===== src/rtl/dl_shift_pipe_if.sv =====
// Handshake/bus bundle for the dl_shift_pipe shift unit.
// slave: the shift unit's view. master: the issue/writeback side's view.
interface dl_shift_pipe_if #(
   parameter int NUM_BITS = 32,
   parameter int TAG_BITS = 5
);
   localparam int NUM_SHIFT_BITS = $clog2(NUM_BITS);

   logic                      in_valid;
   logic                      in_ready;
   logic [1:0]                in_op;
   logic [NUM_BITS-1:0]       in_data;
   logic [NUM_SHIFT_BITS-1:0] in_shamt;
   logic [TAG_BITS-1:0]       in_tag;
   logic                      out_valid;
   logic                      out_ready;
   logic [NUM_BITS-1:0]       out_data;
   logic [TAG_BITS-1:0]       out_tag;
   logic                      busy;

   modport slave (
      input  in_valid, in_op, in_data, in_shamt, in_tag, out_ready,
      output in_ready, out_valid, out_data, out_tag, busy
   );

   modport master (
      output in_valid, in_op, in_data, in_shamt, in_tag, out_ready,
      input  in_ready, out_valid, out_data, out_tag, busy
   );
endinterface


===== src/rtl/dl_shift_pipe.sv =====
// dl_shift_pipe: two-stage elastic shift unit (SLL/SRL/SRA/pass-through).
// S1 holds the accepted operation, the barrel shift is combinational on S1,
// S2 holds the result and drives the output port straight from flops.
// Optional macro DL_SHIFT_PIPE_SKID_EN adds a one-entry skid register in
// front of S1 so in_ready comes from a flop instead of from out_ready.
module dl_shift_pipe #(
   parameter int NUM_BITS = 32,
   parameter int TAG_BITS = 5
) (
   input  logic              clk,
   input  logic              rst_n,
   dl_shift_pipe_if.slave    bus
);
   localparam int NUM_SHIFT_BITS = $clog2(NUM_BITS);

   localparam logic [1:0] OP_SLL  = 2'b00;
   localparam logic [1:0] OP_SRL  = 2'b01;
   localparam logic [1:0] OP_PASS = 2'b10;
   localparam logic [1:0] OP_SRA  = 2'b11;

   logic                      s1_valid;
   logic [1:0]                s1_op;
   logic [NUM_BITS-1:0]       s1_data;
   logic [NUM_SHIFT_BITS-1:0] s1_shamt;
   logic [TAG_BITS-1:0]       s1_tag;

   logic                      s2_valid;
   logic [NUM_BITS-1:0]       s2_data;
   logic [TAG_BITS-1:0]       s2_tag;

   logic                      s2_adv;
   logic                      s1_adv;
   logic                      in_fire;
   logic                      skid_busy;

   // next entry offered to S1 (skid contents take priority over new input)
   logic                      src_valid;
   logic [1:0]                src_op;
   logic [NUM_BITS-1:0]       src_data;
   logic [NUM_SHIFT_BITS-1:0] src_shamt;
   logic [TAG_BITS-1:0]       src_tag;

   logic [NUM_BITS-1:0]        result;
   logic signed [NUM_BITS-1:0] s1_sdata;

   assign s2_adv = !s2_valid || bus.out_ready;
   assign s1_adv = !s1_valid || s2_adv;

`ifdef DL_SHIFT_PIPE_SKID_EN
   logic                      skid_valid;
   logic [1:0]                skid_op;
   logic [NUM_BITS-1:0]       skid_data;
   logic [NUM_SHIFT_BITS-1:0] skid_shamt;
   logic [TAG_BITS-1:0]       skid_tag;

   // Ready depends only on the skid flop, which breaks the out_ready -> in_ready path.
   assign bus.in_ready = !skid_valid;
   assign in_fire      = bus.in_valid && !skid_valid;
   assign skid_busy    = skid_valid;

   assign src_valid = skid_valid || in_fire;
   assign src_op    = skid_valid ? skid_op    : bus.in_op;
   assign src_data  = skid_valid ? skid_data  : bus.in_data;
   assign src_shamt = skid_valid ? skid_shamt : bus.in_shamt;
   assign src_tag   = skid_valid ? skid_tag   : bus.in_tag;

   // Skid captures an accepted op that S1 cannot take; it drains before new input is accepted.
   always_ff @(posedge clk or negedge rst_n) begin
      if (!rst_n) begin
         skid_valid <= 1'b0;
         skid_op    <= '0;
         skid_data  <= '0;
         skid_shamt <= '0;
         skid_tag   <= '0;
      end else if (skid_valid) begin
         if (s1_adv) begin
            skid_valid <= 1'b0;
         end
      end else if (in_fire && !s1_adv) begin
         skid_valid <= 1'b1;
         skid_op    <= bus.in_op;
         skid_data  <= bus.in_data;
         skid_shamt <= bus.in_shamt;
         skid_tag   <= bus.in_tag;
      end
   end
`else
   assign bus.in_ready = s1_adv;
   assign in_fire      = bus.in_valid && s1_adv;
   assign skid_busy    = 1'b0;

   assign src_valid = in_fire;
   assign src_op    = bus.in_op;
   assign src_data  = bus.in_data;
   assign src_shamt = bus.in_shamt;
   assign src_tag   = bus.in_tag;
`endif

   // S1: take the next operation whenever S1 is free or emptying into S2.
   always_ff @(posedge clk or negedge rst_n) begin
      if (!rst_n) begin
         s1_valid <= 1'b0;
         s1_op    <= '0;
         s1_data  <= '0;
         s1_shamt <= '0;
         s1_tag   <= '0;
      end else if (s1_adv) begin
         s1_valid <= src_valid;
         if (src_valid) begin
            s1_op    <= src_op;
            s1_data  <= src_data;
            s1_shamt <= src_shamt;
            s1_tag   <= src_tag;
         end
      end
   end

   assign s1_sdata = s1_data;

   // Barrel shift on S1 contents; shamt of 0 naturally yields the operand.
   always_comb begin
      result = s1_data;
      case (s1_op)
         OP_SLL:  result = s1_data << s1_shamt;
         OP_SRL:  result = s1_data >> s1_shamt;
         OP_SRA:  result = s1_sdata >>> s1_shamt;
         OP_PASS: result = s1_data;
         default: result = s1_data;
      endcase
   end

   // S2: result register; holds steady while the consumer stalls.
   always_ff @(posedge clk or negedge rst_n) begin
      if (!rst_n) begin
         s2_valid <= 1'b0;
         s2_data  <= '0;
         s2_tag   <= '0;
      end else if (s2_adv) begin
         s2_valid <= s1_valid;
         if (s1_valid) begin
            s2_data <= result;
            s2_tag  <= s1_tag;
         end
      end
   end

   assign bus.out_valid = s2_valid;
   assign bus.out_data  = s2_data;
   assign bus.out_tag   = s2_tag;
   assign bus.busy      = s1_valid || s2_valid || skid_busy;

endmodule


===== src/flat_wrapper.sv =====
// flat-port wrapper written by rule: the top's interface ports become plain ports
module dl_shift_pipe_flat 
#(
   parameter int NUM_BITS = 32,
   parameter int TAG_BITS = 5
)
  (clk, rst_n, bus_in_valid, bus_in_op, bus_in_data, bus_in_shamt, bus_in_tag, bus_out_ready, bus_in_ready, bus_out_valid, bus_out_data, bus_out_tag, bus_busy);
  dl_shift_pipe_if #(.NUM_BITS(NUM_BITS), .TAG_BITS(TAG_BITS)) bus_i ();
  input  logic clk;
  input  logic rst_n;
  input wire logic [$bits(bus_i.in_valid)-1:0] bus_in_valid;
  input wire logic [$bits(bus_i.in_op)-1:0] bus_in_op;
  input wire logic [$bits(bus_i.in_data)-1:0] bus_in_data;
  input wire logic [$bits(bus_i.in_shamt)-1:0] bus_in_shamt;
  input wire logic [$bits(bus_i.in_tag)-1:0] bus_in_tag;
  input wire logic [$bits(bus_i.out_ready)-1:0] bus_out_ready;
  output wire logic [$bits(bus_i.in_ready)-1:0] bus_in_ready;
  output wire logic [$bits(bus_i.out_valid)-1:0] bus_out_valid;
  output wire logic [$bits(bus_i.out_data)-1:0] bus_out_data;
  output wire logic [$bits(bus_i.out_tag)-1:0] bus_out_tag;
  output wire logic [$bits(bus_i.busy)-1:0] bus_busy;
  assign bus_i.in_valid = bus_in_valid;
  assign bus_i.in_op = bus_in_op;
  assign bus_i.in_data = bus_in_data;
  assign bus_i.in_shamt = bus_in_shamt;
  assign bus_i.in_tag = bus_in_tag;
  assign bus_i.out_ready = bus_out_ready;
  assign bus_in_ready = bus_i.in_ready;
  assign bus_out_valid = bus_i.out_valid;
  assign bus_out_data = bus_i.out_data;
  assign bus_out_tag = bus_i.out_tag;
  assign bus_busy = bus_i.busy;
  dl_shift_pipe #(.NUM_BITS(NUM_BITS), .TAG_BITS(TAG_BITS)) u_core (.clk(clk), .rst_n(rst_n), .bus(bus_i));
endmodule

===== config.mk =====
export PLATFORM = ihp-sg13g2
export DESIGN_NAME = dl_shift_pipe_flat
export DESIGN_NICKNAME = d
export VERILOG_FILES = /design/src/rtl/dl_shift_pipe_if.sv /design/src/rtl/dl_shift_pipe.sv /design/src/flat_wrapper.sv
export SDC_FILE = /design/constraint.sdc
export NUM_CORES = 1
export LEC_CHECK = 0
export BUFFER_PORTS_ARGS = -buffer_cell sg13g2_buf_2
export CAP_MARGIN = 30
export CORE_UTILIZATION = 47
export DETAILED_ROUTE_END_ITERATION = 10
export GPL_TIMING_DRIVEN = 0
export PLACE_DENSITY = 0.65
export SLEW_MARGIN = 20
export SYNTH_ARGS = -nofsm -noshare
export SYNTH_HDL_FRONTEND = slang
export SYNTH_SLANG_ARGS = --single-unit

===== constraint.sdc =====
create_clock -name clk -period 2.1 [get_ports clk]
set_clock_uncertainty 0.15 [all_clocks]
set_input_delay 0.21 -clock clk [delete_from_list [all_inputs] [get_ports clk]]
set_output_delay 0.21 -clock clk [all_outputs]
set_load 0.05 [all_outputs]

# Word level (Yosys, flattened, before mapping)
# Index checks and enable logic that the tools add are counted.
[word_totals] romBits=0 ramBits=0 reg_bits=83 word_cells=24 memories=0 latch_bits=0
[classes] n_reduce_logical=9 add_sub_neg=0 magnitude_cmp=0 n_mul=0 eq_ne=3 n_div=0 n_mux=1 bitwise=0 n_shift=3
[ops] operator="$pmux W32 S4" count=1
[ops] operator="$shl A32 B5 Y32" count=1
[ops] operator="$shr A32 B5 Y32" count=1
[ops] operator="$sshr A32 B5 Y32" count=1
[ops] operator="$eq A2 B2 Y1 const B" count=2
[ops] operator="$reduce_and A2 Y1" count=2
[ops] operator="$logic_or A1 B1 Y1" count=3
[ops] operator="$eq A2 B1 Y1 const B" count=1
[ops] operator="$logic_not A1 Y1" count=2
[ops] operator="$logic_not A2 Y1" count=1
[ops] operator="$logic_and A1 B1 Y1" count=1

# Longest topological paths before layout
# Gate-level depths: netlist (run 1).
[logic_depth] depth_word=5 mapped_depth=10 mapped_depth_nobuf=6

# Least setup slack after synthesis (run 1)
# OpenSTA, ideal clock, no wires.
[synth_timing] kind="flip-flop to flip-flop" from="register u_core.s2_valid (netlist: u_core.bus.out_valid)" to="register u_core.s1_shamt[1]" stages_incl_launch_ff=6 synth_period_minus_slack_ns=1.648 t_arrival_ns=1.375 path_slack_ns=0.452 setup_time_ns=0.122 cell_sequence="dfrbpq_1 nand3b_1 nand2_1 buf_2 buf_2 mux2_1"
[synth_via] elab_chain_len=5
[synth_rtl] item="from (decl)" line_no="dl_shift_pipe.sv:27" rtl="logic s2_valid;"
[synth_rtl] item="from (signal assigned)" line_no="dl_shift_pipe.sv:139" rtl="s2_valid <= s1_valid;"
[synth_rtl] item="$logic_not A1 Y1 (*)" line_no="dl_shift_pipe.sv:46" rtl="assign s2_adv = !s2_valid || bus.out_ready;"
[synth_rtl] item="$logic_or A1 B1 Y1 (*)" line_no="dl_shift_pipe.sv:46"
[synth_rtl] item="$logic_or A1 B1 Y1 (*)" line_no="dl_shift_pipe.sv:47" rtl="assign s1_adv = !s1_valid || s2_adv;"
[synth_rtl] item="via bus_in_ready" line_no="flat_wrapper.sv:17" rtl="output wire logic [$bits(bus_i.in_ready)-1:0] bus_in_ready;"
[synth_rtl] item="$logic_and A1 B1 Y1" line_no="dl_shift_pipe.sv:89" rtl="assign in_fire = bus.in_valid && s1_adv;"
[synth_rtl] item="$reduce_and A2 Y1 (no line) (*)"
[synth_rtl] item="to (signal assigned)" line_no="dl_shift_pipe.sv:112" rtl="s1_shamt <= src_shamt;"
[synth_rtl] item="to (decl)" line_no="dl_shift_pipe.sv:24" rtl="logic [NUM_SHIFT_BITS-1:0] s1_shamt;"
# The timed path passes the listed nets; every way through them passes the cells marked *.
# A chain may end at the register's enable or synchronous reset.

# Worst setup path in the final report (run 1)
[layout_timing] from="register u_core.s1_shamt[2]" to="register u_core.s2_data[3] (netlist: u_core.bus.out_data[3])"
[layout_via] elab_chain_len=2 elab_cells_between_ends=4 classes_between="shift: 3; mux: 1"
[layout_rtl] item="$sshr A32 B5 Y32 (tied with other cells)" line_no="dl_shift_pipe.sv:126" rtl="OP_SRA: result = s1_sdata >>> s1_shamt;"
[layout_rtl] item="$pmux W32 S4 (*)" line_no="dl_shift_pipe.sv:123" rtl="case (s1_op)"
[layout_rtl] item="to (signal assigned)" line_no="dl_shift_pipe.sv:141" rtl="s2_data <= result;"
[layout_rtl] item="to (decl)" line_no="dl_shift_pipe.sv:28" rtl="logic [NUM_BITS-1:0] s2_data;"
# Every way passes the cells marked *; elsewhere a longest branch is shown, timed or not.

==> results of run 1 <==
[where the power goes]
part / switching (mW) / internal, mW / total (mW)
Sequential: 0.105 / 2.54 / 2.65
Combinational: 2.18 / 1.57 / 3.76
Clock: 0.561 / 1.16 / 1.72
Total: 2.85 / 5.28 / 8.13
[layer usage]
layer	vias up	share of wire	routed length, µm	GRT usage
Metal1	3760	-	-	-
Metal2	3971	0.38	18600	0.315
Metal3	740	0.45	22200	0.244
Metal4	119	0.14	6770	0.0294
Metal5	-	0.032	1580	0.00936
[cell families after synthesis]
group                  after synthesis
buffers and inverters              151
multiplexers                       200
AO/OA/AOI/OAI                      171
AND/OR/NAND/NOR                    227
flip-flops                          83
[state kept, by name (all words and copies together), names as in the netlist]
name,flops
u_core.bus.out_data,32
u_core.bus.out_tag,5
u_core.bus.out_valid,1
u_core.s1_data,32
u_core.s1_op,2
u_core.s1_shamt,5
u_core.s1_tag,5
u_core.s1_valid,1
[what timing repair did]
action / in CTS / in global routing
hold buffers: 47 / 0
gates cloned: 0 / 0
endpoints found under the setup margin: 33 / 30
gates resized for setup: 30 / 19
hold endpoints to repair: 46 / 0
pin swaps: 3 / 6
setup buffers: 0 / 5
[cells in the final DEF (no fill, tap or decap), types with 25 or more instances in the layout]
cell type	instances
nor2b_1	25
dlygate4sd3_1	47
a221oi_1	36
a21oi_1	37
buf_1	127
buf_2	148
nand2_1	40
a22oi_1	56
o21ai_1	28
nor2_1	33
inv_1	49
mux4_1	55
nand2b_1	25
mux2_1	145
nand3_1	30
dfrbpq_1	83
[metrics by stage]
step	hold WS (ps)	setup slack [ps]	TNS [ps]	utilization	cell area, µm²
floorplan	149	452	0	-	14300
global placement	128	364	0	0.511	15100
detailed placement	136	-1020	-20660	0.537	15900
CTS	122	4.05	0	0.595	17600
global route	92.5	0.799	0	0.599	17700
finish	119	54.2	0	0.599	17700
[worst paths after layout]
check	end	cells after the start
worst max-delay path	u_core.bus.out_data[3]	10
worst min-delay path	u_core.s1_data[4]	2
worst max register to register	u_core.bus.out_data[3]	10
worst min register to register	u_core.bus.out_data[10]	2
max in group asynchronous	u_core.s1_data[20]	4
min in group clk	u_core.bus.out_data[10]	2
[critical path: stages (launching register included)]
cell	delay, ps
dfrbpq_1	180
buf_8	80
buf_8	70
buf_2	170
buf_2	150
buf_1	240
buf_1	180
buf_2	190
mux2_1	210
a221oi_1	210
a21oi_1	70
[layout make-up]
cell class,instances,area (µm²)
Buffer,114,1340
Clock buffer,17,749
Clock inverter,13,70.8
Fill cell,1526,11900
Inverter,37,203
Multi-Input combinational cell,598,8740
Sequential cell,83,4070
Timing Repair Buffer,246,2540
==> flow_metrics.env, run 1 <==
export IMPL_yosys_cell_count_top_type="mux2_1"
export IMPL_fp_coreArea_mm2=0.0296
export IMPL_wl_per_cell_um=44.4
export IMPL_die_w_um=209
export IMPL_cts_sinks=83
export IMPL_drt_antenna_violating_nets=0
export IMPL_clockBufferDepth=2
export IMPL_failed_checks="fanout limit"
export IMPL_synth_seq_cells=83
export IMPL_rows=45
export IMPL_drive_gt1_frac=0.199
export IMPL_die_area_mm2=0.0439
export IMPL_synth_compound_area_share=0.132
export IMPL_synthMuxAreaShare=0.330
export IMPL_io_pins=88
export IMPL_synthTopCellsByCount="mux2_1, dfrbpq_1, a22oi_1"
export IMPL_syn_area_mm2=0.0143
export IMPL_yosys_area_share_simple=0.145
export IMPL_start_util=0.484
export IMPL_yosysSeqAreaShare=0.284
export IMPL_total_power_mw=8.13
export IMPL_irDropWorstVdd_v=0.00861
export IMPL_worstMarginPinSlew_ps=436
export IMPL_ys_warn_count=1
export IMPL_num_antenna_cells=0
export IMPL_drt_wl_total_um=49100
export IMPL_antenna_found_initial=0
export IMPL_hold_viol_final=0
export IMPL_crit_arrival_ps=2070
export IMPL_hpwlAfterDp_um=40000
export IMPL_grt_pass1_vias=8671
export IMPL_port_buffers=87
export IMPL_drt_iter0_markers=974
export IMPL_grt_max_degree=17
export IMPL_synth_top_area_frac=0.284
export IMPL_cp_start_kind="flip-flop"
export IMPL_synth_fp_nets=880
export IMPL_cp_required_ps=2120
export IMPL_cts_root_buf="buf_8"
export IMPL_place_gp_congestion=0.638
export IMPL_drv_fanout=1
export IMPL_synth_area_leaders="dfrbpq_1, mux2_1, mux4_1"
export IMPL_synthCells=832
export IMPL_final_cells=1108
export IMPL_clkLatencyLatePin_ps=310
export IMPL_viasPerCell=7.75
export IMPL_clk_pin_slew_ps=30
export IMPL_max_freq_mhz=489
export IMPL_num_nets_final=1145
export IMPL_worstSetupStartpoint="u_core.s1_shamt[2]"
export IMPL_ys_flop_type="dfrbpq_1"
export IMPL_maxSlewViolCount=0
export IMPL_dr_pass1_iters=5
export IMPL_yosys_area_top_type="dfrbpq_1"
export IMPL_avgSynthCellArea_um2=17.2
export IMPL_die_y_um=209
export IMPL_vias=8590
export IMPL_synth_comb_area_leader="multiplexers"
export IMPL_synth_xor_area_share=0
export IMPL_setup_viol_count_final=0
export IMPL_rrSetupSlack_ps=50
export IMPL_drcViolationCount=0
export IMPL_ys_types=34
export IMPL_tapCellCount=0
export IMPL_place_inst=1026
export IMPL_grt_pass1_wl_um=70400
export IMPL_cts_made_buffers=17
export IMPL_path_class="reg -> reg"
export IMPL_post_route_period_util=0.974
export IMPL_crit_fanout=8
export IMPL_status="finished with violations"
export IMPL_reg2reg_from="u_core.s1_shamt[2]"
export IMPL_cellLeakagePower_nw=880
export IMPL_syn2layout_area_growth_pct=23.7
export IMPL_powerDensity_mw_per_mm2=459
export IMPL_globalRouteOverflowTotal=0
export IMPL_period_minus_slack_ps=2050
export IMPL_maxCapViolations=0
export IMPL_rsz0062_at_grt="false"
export IMPL_grt_total_usage=0.147
export IMPL_hold_class="in -> async"
export IMPL_cts_tree="done"
export IMPL_relSlewSlack=0.826
export IMPL_htreeDepth=4
export IMPL_critPathCaptureType="flip-flop"
Note: power is estimated with default switching activity, not from simulation.
==> run 2: changes to the inputs <==
CTS_CLUSTER_SIZE = 4   (was default)
GPL_TIMING_DRIVEN = default   (was 0)
==> run 2 against run 1 <==
The flow still finishes with violations (fanout limit); via count is 7.9% lower; clock power hardly changed; sequential share of layout area is 1.4 points higher; critical endpoint is now u_core.bus.out_data[19]; largest power group unchanged.
==> flow_metrics.env, run 2 (synthesis gave the netlist of run 1 again) <==
export IMPL_final_common_cell="mux2_1"
export IMPL_cts_hold_buf=47
export IMPL_rsz0062_at_grt="false"
export IMPL_clkLatencyLatePin_ps=310
export IMPL_regArea_mm2=0.00407
export IMPL_fin_hold_ws_ps=25.4
export IMPL_dr_pass1_iters=5
export IMPL_cellLeakagePower_nw=913
export IMPL_io_pins=88
export IMPL_worstMarginPinSlew_ps=376
export IMPL_cts_root_buf="buf_8"
export IMPL_tns_ps=0
export IMPL_drt_iter0_markers=759
export IMPL_htreeDepth=4
export IMPL_crit_fanout=8
export IMPL_p_int_mw=5.07
export IMPL_vias=7914
export IMPL_irDropWorstVdd_v=0.0111
export IMPL_cp_required_ps=2130
export IMPL_die_w_um=209
export IMPL_rows=45
export IMPL_hpwlAfterDp_um=32800
export IMPL_fin_area_mm2=0.0167
export IMPL_drt_wl_total_um=40200
export IMPL_drt_antenna_violating_nets=0
export IMPL_p_comb_frac=0.418
export IMPL_crit_arrival_ps=1880
export IMPL_drcViolationCount=0
export IMPL_setup_viol_count_final=0
export IMPL_start_util=0.484
export IMPL_clockBufferDepth=2
export IMPL_antenna_found_initial=0
export IMPL_cts_sinks=83
export IMPL_maxCapViolations=0
export IMPL_die_area_mm2=0.0439
export IMPL_status="finished with violations"
export IMPL_power_switching_mw=2.63
export IMPL_path_class="reg -> reg"
export IMPL_tapCellCount=0
export IMPL_drv_fanout=1
export IMPL_cts_tree="done"
export IMPL_multi_input_area_mm2=0.00870
export IMPL_post_route_period_util=0.879
export IMPL_pwr_share_clk=0.222
export IMPL_viasPerCell=7.52
export IMPL_layout_setup_ws_ps=254
export IMPL_relSlewSlack=0.850
export IMPL_place_gp_congestion=0.692
export IMPL_dp_slack_ps=276
export IMPL_powerDensity_mw_per_mm2=462
export IMPL_port_buffers=87
export IMPL_clk_pin_slew_ps=30
export IMPL_cts_resized=0
export IMPL_maxSlewViolCount=0
export IMPL_globalRouteOverflowTotal=0
export IMPL_drive_gt1_frac=0.141
export IMPL_power_share_sequential=0.360
export IMPL_grt_pass1_wl_um=60000
export IMPL_num_nets_final=1089
export IMPL_die_y_um=209
export IMPL_wl_per_cell_um=38.2
export IMPL_fillers=1626
export IMPL_postCtsSetupBuffers=0
export IMPL_fp_coreArea_mm2=0.0296
export IMPL_placed_area_mm2=0.0151
export IMPL_period_minus_slack_ps=1850
export IMPL_syn2layout_area_growth_pct=16.6
export IMPL_cts_made_buffers=17
export IMPL_critPathCaptureType="flip-flop"
export IMPL_switching_share=0.341
export IMPL_grt_max_degree=17
export IMPL_cp_start_kind="flip-flop"
export IMPL_final_cell_mix="mux2_1, buf_1, buf_2, dfrbpq_1, a22oi_1"
export IMPL_grt_total_usage=0.121
export IMPL_hold_viol_final=0
export IMPL_num_antenna_cells=0
export IMPL_failed_checks="fanout limit"
export IMPL_hold_class="in -> async"
export IMPL_grt_pass1_vias=8026
export IMPL_max_freq_mhz=542
export IMPL_total_power_mw=7.70
## run 2: cell types whose count changed in the layout (fill, tap and decap cells not counted)
cell,change
buf_8,-12
buf_2,-35
a21oi_2,-1
a21oi_1,+1
buf_4,-17
nor4_1,+3
buf_16,-5
nor4_2,-3
buf_1,+13
## run 2: layout make-up
type,count,share of cell area
Clock buffer,17,0.0449
Timing Repair Buffer,304,0.173
Clock inverter,13,0.00424
Inverter,37,0.0122
Sequential cell,83,0.244
Multi-Input combinational cell,598,0.521
## run 2: worst max-delay path: stages (launching register included)
cell	delay, ps
dfrbpq_1	260
buf_2	160
buf_1	220
mux2_1	270
mux4_1	250
mux2_1	130
a221oi_1	180
a22oi_1	100
## run 2: power groups by stage
stage / clock, mW / combinational (mW) / sequential [mW]
5_1_grt: 1.82 / 3.38 / 2.81
3_3_place_gp: 0 / 3.09 / 2.78
3_5_place_dp: 0 / 3.08 / 2.79
6_report: 1.71 / 3.22 / 2.77
2_1_floorplan: 0 / 2.02 / 3.01
4_1_cts: 1.74 / 3.15 / 2.77
## run 2: per-stage QoR
stage	instances	util
3_3_place_gp	975	0.511
2_1_floorplan	832	-
4_1_cts	1052	0.564
5_1_grt	1052	0.564
6_report	1052	0.564
3_5_place_dp	975	0.511
## run 2: metal layers
| metal | vias up | global-route usage | routed length [µm] |
|---|---|---|---|
| Metal1 | 3654 | - | - |
| Metal2 | 3699 | 0.270 | 16700 |
| Metal3 | 513 | 0.204 | 18900 |
| Metal4 | 48 | 0.0158 | 4080 |
| Metal5 | - | 0.00197 | 596 |
## run 2: path summary, 6_finish.rpt
check                                         from  depth (start not counted)                       to  slack, ps
max                             u_core.s1_shamt[2]                          7  u_core.bus.out_data[19]        250
min                                          rst_n                          1        u_core.s1_data[6]         30
max reg2reg                     u_core.s1_shamt[2]                          7  u_core.bus.out_data[19]        250
min reg2reg                u_core.bus.out_data[10]                          2  u_core.bus.out_data[10]        140
max in group asynchronous                    rst_n                          3    u_core.bus.out_tag[3]       1260
min in group clk           u_core.bus.out_data[10]                          2  u_core.bus.out_data[10]        140
==> run 3: changes to the inputs <==
--- a/config.mk
+++ b/config.mk
@@ -12,4 +12,5 @@
 export DETAILED_ROUTE_END_ITERATION = 10
 export PLACE_DENSITY = 0.65
+export RECOVER_POWER = 25
 export SLEW_MARGIN = 20
 export SYNTH_ARGS = -nofsm -noshare
==> constraint.sdc (replaced) <==
create_clock -name clk -period 2.1 [get_ports clk]
set_clock_uncertainty 0.15 [all_clocks]
set_input_delay 0 -clock clk [delete_from_list [all_inputs] [get_ports clk]]
set_output_delay 0 -clock clk [all_outputs]
set_load 0.05 [all_outputs]
==> run 3 against run 2 <==
The flow still finishes with violations (fanout limit); worst setup slack lost 97 ps; global-route usage is essentially flat; register-to-register slack lost 97 ps; wire length is essentially flat; critical endpoint is now u_core.bus.out_data[21]; critical path type unchanged; power shrank 0.66%.
==> flow_metrics.env, run 3 (synthesis gave the netlist of run 1 again) <==
export IMPL_layout_setup_ws_ps=157
export IMPL_num_nets_final=1083
export IMPL_rrSetupSlack_ps=160
export IMPL_failed_checks="fanout limit"
export IMPL_htreeDepth=4
export IMPL_reg2reg_from="u_core.s1_shamt[0]"
export IMPL_cp_start_kind="flip-flop"
export IMPL_status="finished with violations"
export IMPL_total_power_mw=7.65
export IMPL_grt_total_usage=0.121
export IMPL_final_cell_mix="buf_1, mux2_1, dfrbpq_1, buf_2, a22oi_1"
export IMPL_hold_class="in -> reg"
export IMPL_rsz0062_at_grt="false"
export IMPL_final_common_cell="buf_1"
export IMPL_clockBufferDepth=2
export IMPL_drv_fanout=1
export IMPL_critPathMaxStageDelay_ps=280
export IMPL_cts_resized=0
export IMPL_grt_pass1_wl_um=59600
export IMPL_fin_area_mm2=0.0166
export IMPL_grt_pass1_vias=8015
export IMPL_clk_pin_slew_ps=30
export IMPL_worstSetupStartpoint="u_core.s1_shamt[0]"
export IMPL_die_y_um=209
export IMPL_critPathTopFamily="buffers and inverters"
export IMPL_placed_area_mm2=0.0150
export IMPL_crit_arrival_ps=1970
export IMPL_cellLeakagePower_nw=918
export IMPL_tns_ps=0
export IMPL_crit_fanout=8
export IMPL_drive_gt1_frac=0.110
export IMPL_hold_viol_final=0
export IMPL_relSlewSlack=0.843
export IMPL_fp_coreArea_mm2=0.0296
export IMPL_cp_required_ps=2130
export IMPL_drt_antenna_violating_nets=0
export IMPL_dp_slack_ps=256
export IMPL_period_minus_slack_ps=1940
export IMPL_path_cells="buf_1 -> buf_1 -> buf_1 -> mux2_1 -> a22oi_1 -> a22oi_1 -> a21o_1"
export IMPL_drcViolationCount=0
export IMPL_tapCellCount=0
export IMPL_vias=7907
export IMPL_powerDensity_mw_per_mm2=461
export IMPL_slowest_stage="buf_1"
export IMPL_path_buf_inv=3
export IMPL_io_pins=88
export IMPL_final_util=0.561
export IMPL_irDropWorstVdd_v=0.0122
export IMPL_antenna_found_initial=0
export IMPL_wl_per_cell_um=38.5
export IMPL_num_antenna_cells=0
export IMPL_syn2layout_area_growth_pct=16.0
export IMPL_path_common_cell="buf_1"
export IMPL_globalRouteOverflowTotal=0
export IMPL_die_area_mm2=0.0439
export IMPL_cts_made_buffers=17
export IMPL_die_w_um=209
export IMPL_drt_iter0_markers=770
export IMPL_maxSlewViolCount=0
export IMPL_crit_cells=7
export IMPL_maxCapViolations=0
export IMPL_max_freq_mhz=515
export IMPL_path_class="reg -> reg"
export IMPL_place_gp_congestion=0.681
export IMPL_hpwlAfterDp_um=32600
export IMPL_start_util=0.484
export IMPL_port_buffers=87
export IMPL_cp_endpoint="u_core.bus.out_data[21]"
export IMPL_clkLatencyLatePin_ps=300
export IMPL_viasPerCell=7.56
export IMPL_drt_wl_total_um=40200
export IMPL_rows=45
export IMPL_setup_viol_count_final=0
export IMPL_cts_sinks=83
export IMPL_ff2ff_path_depth=7
export IMPL_rr_endpoint="u_core.bus.out_data[21]"
export IMPL_dr_pass1_iters=5
export IMPL_post_route_period_util=0.925
export IMPL_grt_max_degree=17
export IMPL_worstMarginPinSlew_ps=394
export IMPL_cts_root_buf="buf_8"
export IMPL_cts_tree="done"
export IMPL_critPathCaptureType="flip-flop"
-- run 3: cell count changes in the layout (fill, tap and decap cells not counted), sizes merged --
cell	previous run	this run
buf	274	267
dlygate4sd3	47	48
-- run 3: worst min-delay path by stage --
stage,cells past startpoint,from,end,slack (ps)
after detailed placement,2,bus_in_valid,u_core.s1_valid,30
final,3,bus_in_data[11],u_core.s1_data[11],100
after global placement,2,bus_in_valid,u_core.s1_valid,20
after floorplan,0,rst_n,u_core.bus.out_data[0],-50
after global routing,3,bus_in_tag[0],u_core.s1_tag[0],60
after CTS,3,bus_in_tag[4],u_core.s1_tag[4],70
-- run 3: through the flow --
step           hold WS (ps)  cells
2_1_floorplan         -53.2    832
3_3_place_gp           17.3    968
3_5_place_dp           27.7    968
4_1_cts                69.8   1046
5_1_grt                61.5   1046
6_report                101   1046
-- run 3: area by class of cell --
| class | instances | area [µm²] |
|---|---|---|
| clock inverter | 13 | 70.8 |
| timing repair buffer | 298 | 2800 |
| clock buffer | 17 | 749 |
| fill | 1636 | 13000 |
| sequential | 83 | 4070 |
| inverter | 37 | 203 |
| multi-input combinational | 598 | 8700 |
-- run 3: routing by layer --
metal,up-vias,routed length (µm),global-route usage
Metal1,3634,-,-
Metal2,3679,16700,0.270
Metal3,528,19000,0.207
Metal4,66,3790,0.00991
Metal5,-,749,0.00330
-- run 3: worst register-to-register path, stage by stage, from the launching register on --
cell and delay [ps]:
dfrbpq_1 260, buf_1 170, buf_1 250, buf_1 280, mux2_1 240, a22oi_1 130
a22oi_1 190, a21o_1 140
-- run 3: what timing repair did --
item / CTS / global route
endpoints found under the hold margin: 58 / 0
setup buffers: 0 / 0
hold buffers: 48 / 0
-- run 3: report_power, final --
part           switching [mW]  internal (mW)
Sequential              0.218           2.55
Clock                   0.552           1.16
Combinational            1.85           1.33
Total                    2.62           5.03
